--- src/rtl/btn_step_ctrl.sv ---
// btn_step_ctrl: debounced two-button press/hold/auto-repeat stepper for a WIDTH-bit LED counter.
// Define COUNT_WRAP_EN for a wrapping count; by default the count saturates at both ends.
module btn_step_ctrl #(
  parameter int WIDTH           = 8,
  parameter int DEBOUNCE_CYCLES = 250_000,
  parameter int HOLD_CYCLES     = 12_500_000,
  parameter int REPEAT_CYCLES   = 2_500_000
) (
  input  logic             clk,
  input  logic             rst_n,
  input  logic             btn_up,
  input  logic             btn_dn,
  input  logic             clr,
  output logic [WIDTH-1:0] count,
  output logic [WIDTH-1:0] led,
  output logic             step,
  output logic             dir
);
  localparam int DW   = $clog2(DEBOUNCE_CYCLES + 1);
  localparam int TMAX = HOLD_CYCLES > REPEAT_CYCLES ? HOLD_CYCLES : REPEAT_CYCLES;
  localparam int TW   = $clog2(TMAX);
  typedef enum logic [1:0] {IDLE, HOLD, REPEAT, WAIT} state_t;
  state_t           state_q, state_d;
  logic [TW-1:0]    timer_q, timer_d;
  logic [1:0]       s1_q, s2_q, db_q, db_d, dbp_q, rise;
  logic [DW-1:0]    dcnt_q [2];
  logic [DW-1:0]    dcnt_d [2];
  logic [WIDTH-1:0] count_q, count_d, nxt;
  logic             step_q, step_d, dir_q, dir_d, req, req_up, held, blocked;
  // bit 1 is the up button, bit 0 the down button throughout
  always_comb begin
    for (int i = 0; i < 2; i++) begin
      dcnt_d[i] = (s2_q[i] == db_q[i] || dcnt_q[i] == DW'(DEBOUNCE_CYCLES - 1)) ? '0 : dcnt_q[i] + 1'b1;
      db_d[i]   = (s2_q[i] != db_q[i] && dcnt_q[i] == DW'(DEBOUNCE_CYCLES - 1)) ? s2_q[i] : db_q[i];
    end
  end
  assign rise = db_q & ~dbp_q;
  assign held = dir_q ? db_q[1] : db_q[0];
  always_comb begin
    state_d = state_q;
    timer_d = timer_q + 1'b1;
    req     = 1'b0;
    req_up  = dir_q;
    dir_d   = dir_q;
    case (state_q)
      IDLE: begin
        timer_d = '0;
        if (rise[1] || rise[0]) begin
          req     = 1'b1;
          req_up  = rise[1];
          dir_d   = rise[1];
          state_d = HOLD;
        end
      end
      HOLD: begin
        if (!held) state_d = WAIT;
        else if (timer_q == TW'(HOLD_CYCLES - 1)) begin
          req     = 1'b1;
          state_d = REPEAT;
        end
      end
      REPEAT: begin
        if (!held) state_d = WAIT;
        else if (timer_q == TW'(REPEAT_CYCLES - 1)) begin
          req     = 1'b1;
          timer_d = '0;
        end
      end
      default: if (db_q == 2'b00) state_d = IDLE;
    endcase
    if (state_d != state_q) timer_d = '0;
  end
  assign nxt = req_up ? count_q + 1'b1 : count_q - 1'b1;
`ifdef COUNT_WRAP_EN
  assign blocked = 1'b0;
`else
  assign blocked = req_up ? &count_q : ~|count_q;
`endif
  // a blocked step still advances the FSM; only the count and pulse are suppressed
  assign step_d  = req && !blocked && !clr;
  assign count_d = clr ? '0 : step_d ? nxt : count_q;
  always_ff @(posedge clk or negedge rst_n) begin
    if (!rst_n) begin
      s1_q    <= '0;
      s2_q    <= '0;
      db_q    <= '0;
      dbp_q   <= '0;
      dcnt_q  <= '{'0, '0};
      state_q <= IDLE;
      timer_q <= '0;
      count_q <= '0;
      step_q  <= 1'b0;
      dir_q   <= 1'b1;
    end else begin
      s1_q    <= {btn_up, btn_dn};
      s2_q    <= s1_q;
      db_q    <= db_d;
      dbp_q   <= db_q;
      dcnt_q  <= dcnt_d;
      state_q <= state_d;
      timer_q <= timer_d;
      count_q <= count_d;
      step_q  <= step_d;
      dir_q   <= dir_d;
    end
  end
  assign count = count_q;
  assign led   = ~count_q;
  assign step  = step_q;
  assign dir   = dir_q;
endmodule
--- config.mk ---
export PLATFORM = ihp-sg13g2
export DESIGN_NAME = btn_step_ctrl
export DESIGN_NICKNAME = d
export VERILOG_FILES = /design/src/rtl/btn_step_ctrl.sv
export SDC_FILE = /design/constraint.sdc
export NUM_CORES = 1
export LEC_CHECK = 0
export ABC_AREA = 1
export BUFFER_PORTS_ARGS = -buffer_cell sg13g2_buf_2
export CAP_MARGIN = 20
export CELL_PAD_IN_SITES_DETAIL_PLACEMENT = 1
export CELL_PAD_IN_SITES_GLOBAL_PLACEMENT = 1
export CORE_ASPECT_RATIO = 0.75
export CORE_MARGIN = 24
export CORE_UTILIZATION = 49
export CTS_BUF_LIST = sg13g2_buf_8
export DETAILED_ROUTE_END_ITERATION = 16
export PLACE_DENSITY_LB_ADDON = 0.12
export SLEW_MARGIN = 25
export SYNTH_ARGS = -nofsm -noshare
export SYNTH_HDL_FRONTEND = slang
export SYNTH_SLANG_ARGS = --single-unit
--- constraint.sdc ---
create_clock -name clk -period 1.91 [get_ports clk]
set_input_delay 0.573 -clock clk [delete_from_list [all_inputs] [get_ports clk]]
set_output_delay 0.573 -clock clk [all_outputs]
set_load 0.005 [all_outputs]
==> results of run 1 <==
==> cell type report <==
class	instances	area share
Timing Repair Buffer	68	0.0693
Sequential cell	80	0.490
Inverter	60	0.0412
Clock buffer	17	0.0501
Multi-Input combinational cell	303	0.349
==> routing by layer <==
| metal | up-vias | part of all wire | GRT usage |
|---|---|---|---|
| Metal4 | 0 | 0.011 | 0 |
| Metal3 | 23 | 0.47 | 0.105 |
| Metal1 | 1680 | - | - |
| Metal2 | 1496 | 0.52 | 0.139 |
| Metal5 | - | 0 | 0 |
==> stage by stage <==
step	setup TNS (ns)	util	instances	setup WS, ns
after detailed placement	-0.441	0.546	496	-0.170
after CTS	0	0.578	513	0.0158
after global placement	0	0.546	496	0.0382
after floorplan	0	-	447	0.166
after global routing	-0.370	0.591	528	-0.0845
final	0	0.591	528	0.0959
==> sequential cells by signal, indices dropped and copies added (netlist names) <==
signal / count
timer_q: 24
s2_q: 2
dir: 1
count: 8
s1_q: 2
state_q: 2
dcnt_q: 36
dbp_q: 2
db_q: 2
step: 1
==> timing repair <==
action,4_1_cts,5_1_grt
hold buffers,0,0
pin swaps,0,8
setup buffers,0,15
resized for setup,10,18
setup endpoints to repair,5,23
hold endpoints to repair,0,0
==> worst max-delay path, stage by stage, from the launching register on <==
cell and delay (ns):
dfrbpq_2 0.19, nand2_2 0.07, nor3_2 0.11, nand4_1 0.19
nor3_2 0.13, nand4_1 0.19, nor3_2 0.15, nand4_1 0.14
buf_4 0.12, nor2_2 0.08, nand3_1 0.16, nand2b_2 0.06
nand2_2 0.04, nor2_1 0.05
==> report_power, final <==
| part | switching [W] | internal (W) |
|---|---|---|
| Clock | 0.000422 | 0.000647 |
| Combinational | 0.0000378 | 0.0000144 |
| Sequential | 0.00000431 | 0.00228 |
==> synth_stat cells (all sizes together) <==
cell type,count
nor4,4
nand2,56
buf,4
a21o,1
nor2b,18
xor2,2
nand2b,6
dfrbpq,80
o21ai,22
a21oi,11
nand4,12
mux2,2
and2,5
nand3,10
nor3,62
a221oi,1
xnor2,8
inv,60
nor2,77
nand3b,6
==> kinds of logic (layout without fill, tap and decap cells) <==
family	count (synthesis)	in the layout	share of synthesized area
AND/OR/NAND/NOR	256	256	0.315
flip-flops	80	80	0.561
buffers and inverters	64	145	0.0509
AO/OA/AOI/OAI	35	35	0.0468
XOR/XNOR	10	10	0.0208
multiplexers	2	2	0.00519
==> worst max path at each step <==
stage                     startpoint     endpoint  slack, ns  cells past startpoint
after floorplan           timer_q[0]  timer_q[23]       0.17                     12
after global placement    dcnt_q[18]   dcnt_q[35]       0.04                     18
after detailed placement  dcnt_q[18]   dcnt_q[35]      -0.17                     18
after CTS                  dcnt_q[0]   dcnt_q[16]       0.02                     18
after global routing      timer_q[0]  timer_q[23]      -0.08                     13
final                     timer_q[0]  timer_q[23]        0.1                     13
==> results.ini, run 1 <==
[sta]
fin_crit_sh=0.950
drv_slew=0
drv_fanout=1
fmax_mhz=551
relSlewSlack=0.835
rsz0062_at_grt=true
setup_viol=0
hold_viol_final=0
tightest_slew_ns=0.413
finClkSkew_ns=0.00660
timing.final.crit_period_ns=1.81
holdWs_ns=0.192

[synth]
synth_largest_area_cell=dfrbpq_1
synth-seq-area-share=0.561
synth_top_area_frac=0.561
ys_seq_elements=80
syn_area_per_cell_um2=15.6
synth_area_mm2=0.00699
syn_nets=452
ys_warn_count=1
syn_inst=447
synth_area_leaders=dfrbpq_1 56%, nor2_1 7.9%, nor3_1 7.5%
synth_cell_types=25

[clocking]
cts_max_path_buffers=2
cts_root_buf=buf_8
clkTransAtPathRegs_ns=0.03
insertion_delay_ns=0.23
numCtsBuffers=17
ctsHtreeMaxLevel=4
clkSinkCount=80
tritoncts=built

[routing]
drt_iter0_drc=176
drt_wl_total_um=12400
wl_per_cell_um=23.5
dr.pass1.iters=4
antenna_left=0
vias=3199
vias_per_cell=6.06
route.metal3.wl_um=5820
drc_errors=0
wl_metal2_um=6450
dr_wl_metal4_um=139

[floorplan]
die_w_um=186
n_tap_cell=0
num_io_pins=23
row_count=26
die_h_um=151
dieArea_mm2=0.0281
core_mm2=0.0135
start_util=0.516

[grt]
overflow=0
grt_max_degree=17
grt_usage=0.0602
grt_pass1_vias=3409
grt_pass1_wl_um=20200
antenna_found_initial=0

[critical_path]
critical_path_class=flip-flop to flip-flop
ff2ff_path_depth=13
cp_max_fo=4
required_ns=2.01
end_kind=flip-flop
crit_path_start_kind=flip-flop
r2r-start=timer_q[0]
rrSetupSlack_ns=0.1
worstReg2RegEnd=timer_q[23]
critical_path_arrival_ns=1.92

[layout]
drive_gt1_frac=0.167
fin_area_mm2=0.00801
syn2layout_area_growth_pct=14.6
final_common_cell=dfrbpq_1
fill_cells=910
regArea_mm2=0.00392
multiInputGateArea_mm2=0.00280
layout_common_cells=78 x dfrbpq_1, 72 x nor2_1, 58 x inv_1, 58 x nor3_1
diodes=0
layout.nets=535

[pwr]
power_leakage_nw=327
powerDensity_mw_per_mm2=425
ir_worst_vdd_mv=8.52
total_power_w=0.00340

[min_path]
worstHoldPathCells=0
hold_class=flip-flop to flip-flop
holdCritStartpoint=s1_q[0]
hold_end=s2_q[0]

[placed_design]
io_buffers=22
place.gp.congestion=0.492
dp_hpwl_um=9190
place_area_mm2=0.00739

[flow_run]
maxCapViolCount=0

[status]
violations=fanout limit
status=complete, but fails checks

Power figures use the tool's default switching activity.
==> run 2, diff against run 1 <==
--- a/config.mk
+++ b/config.mk
@@ -12,8 +12,8 @@
 export CELL_PAD_IN_SITES_GLOBAL_PLACEMENT = 1
 export CORE_ASPECT_RATIO = 0.75
 export CORE_MARGIN = 24
-export CORE_UTILIZATION = 49
-export CTS_BUF_LIST = sg13g2_buf_8
+export CORE_UTILIZATION = 43
+export CTS_BUF_LIST = sg13g2_buf_4 sg13g2_buf_8 sg13g2_buf_16
 export DETAILED_ROUTE_END_ITERATION = 16
 export PLACE_DENSITY_LB_ADDON = 0.12
 export SLEW_MARGIN = 25
==> constraint.sdc (replaced) <==
create_clock -name clk -period 1.6 [get_ports clk]
set_input_delay 0.48 -clock clk [delete_from_list [all_inputs] [get_ports clk]]
set_output_delay 0.48 -clock clk [all_outputs]
set_load 0.005 [all_outputs]
==> run 2 against run 1 <==
The run ends with fanout limit, setup timing unresolved. Cell count up 16%. Routed wire length rose by 13%. Final area rose by 14%. First-iteration DRC count is 0.57% higher. Critical endpoint unchanged. Largest power group unchanged. Highest routed layer unchanged.
==> results.ini, run 2 (synthesized netlist as in run 1, its figures left out) <==
[layout]
diodes=0
final_common_cell=buf_1
largest_register=dcnt_q
layout_common_cells=97 x buf_1, 73 x inv_1, 73 x dfrbpq_1, 65 x nor2_1, 51 x nor3_1
final_core_util=0.589
largest_reg_flops=36
syn2layout_area_growth_pct=31.2
fin_area_mm2=0.00916
drive_gt1_frac=0.214
regArea_mm2=0.00393
layout.nets=603
multiInputGateArea_mm2=0.00292
fill_cells=1041

[status]
status=complete, but fails checks
violations=fanout limit, setup timing

[routing]
antenna_left=0
drt_iter0_drc=177
wl_metal2_um=7730
drc_errors=0
vias_per_cell=5.69
wl_per_cell_um=23.0
dr_wl_metal4_um=362
vias=3478
drt_wl_total_um=14000
route.metal3.wl_um=5930
dr.pass1.iters=4

[clocking]
clkSinkCount=80
hold_buffers=0
clkTransAtPathRegs_ns=0.03
insertion_delay_ns=0.30
ctsHtreeMaxLevel=4
cts_max_path_buffers=2
numCtsBuffers=17
tritoncts=built
cts_root_buf=buf_8

[placed_design]
io_buffers=22
place.gp.congestion=0.489
place_ws_ns=-0.0997
place_area_mm2=0.00772
dp_hpwl_um=9610

[critical_path]
required_ns=1.78
crit_path_start_kind=flip-flop
critical_path_arrival_ns=1.89
crit_chain=nand2_2 -> nor3_2 -> nand4_1 -> nor3_2 -> nand4_1 -> nor3_2 -> nand4_1 -> buf_4 -> nor2_2 -> nand3_1 -> nor2b_1 -> nor2_2
critPathSlowestCell=dfrbpq_2
end_kind=flip-flop
cpPeakStageDelay_ns=0.19
cp_max_fo=3
critical_path_class=flip-flop to flip-flop

[floorplan]
die_w_um=195
dieArea_mm2=0.0309
core_mm2=0.0155
die_h_um=158
start_util=0.449
row_count=28
num_io_pins=23
n_tap_cell=0

[grt]
grt_pass1_wl_um=22200
antenna_found_initial=0
grt_max_degree=17
grt_usage=0.0612
grt_pass1_vias=3695
overflow=0

[sta]
relSlewSlack=0.903
hold_viol_final=0
rsz0062_at_grt=true
holdWs_ns=0.192
finClkSkew_ns=0.0102
fmax_mhz=583
timing.final.ws_setup_ns=-0.116
drv_slew=0
drv_fanout=1
fin_crit_sh=1.07
setup_viol=7
tightest_slew_ns=0.244
timing.final.crit_period_ns=1.72

[pwr]
total_power_w=0.00500
ir_worst_vdd_mv=7.62
powerDensity_mw_per_mm2=545
power_leakage_nw=391

[flow_run]
maxCapViolCount=0

[min_path]
hold_class=flip-flop to flip-flop

-- run 2: cell types whose count changed in the layout (fill, tap and decap cells not counted), sizes merged --
cell / delta
inv: +15
buf: +68
-- run 2: worst max-delay path, delay by kind of cell (launching register included) --
family / cells / cell delay, ns
buffers and inverters: 1 / 0.11
flip-flops: 1 / 0.19
AND/OR/NAND/NOR: 11 / 1.30
-- run 2: layout make-up --
cell class,instances,area share
Sequential cell,80,0.429
Multi-Input combinational cell,303,0.319
Timing Repair Buffer,136,0.125
Clock buffer,17,0.0818
Inverter,60,0.0364
Clock inverter,15,0.00891
-- run 2: power by group --
| group | switching (W) | internal [W] |
|---|---|---|
| registers | 0.00000528 | 0.00272 |
| logic | 0.0000464 | 0.0000225 |
| clock network | 0.000679 | 0.00152 |
| total | 0.000731 | 0.00427 |
-- run 2: repair_timing --
| action | CTS | global route |
|---|---|---|
| pin swaps | 5 | 20 |
| resized for setup | 11 | 45 |
| setup buffers | 22 | 33 |
| endpoints found under the setup margin | 14 | 31 |
-- run 2: metal layers --
metal,GRT usage,part of all wire,vias to the layer above
Metal1,-,-,1842
Metal2,0.155,0.55,1577
Metal3,0.0971,0.42,59
Metal4,0.000446,0.026,0
Metal5,0,0,-
-- run 2: per-stage QoR --
step | setup TNS (ns) | std cells
global route | -2.58 | 611
CTS | -0.0665 | 582
floorplan | -0.376 | 447
global placement | -0.00809 | 528
finish | -0.345 | 611
detailed placement | -0.231 | 528
-- run 2: final timing paths --
path / to / startpoint / slack, ns / cells past startpoint
max reg2reg: timer_q[23] / timer_q[0] / -0.12 / 12
min reg2reg: s2_q[0] / s1_q[0] / 0.19 / 0
min in group asynchronous: s2_q[0] / rst_n / 0.45 / 1
max in group asynchronous: s2_q[1] / rst_n / 0.75 / 3
min: s2_q[0] / s1_q[0] / 0.19 / 0
max: timer_q[23] / timer_q[0] / -0.12 / 12
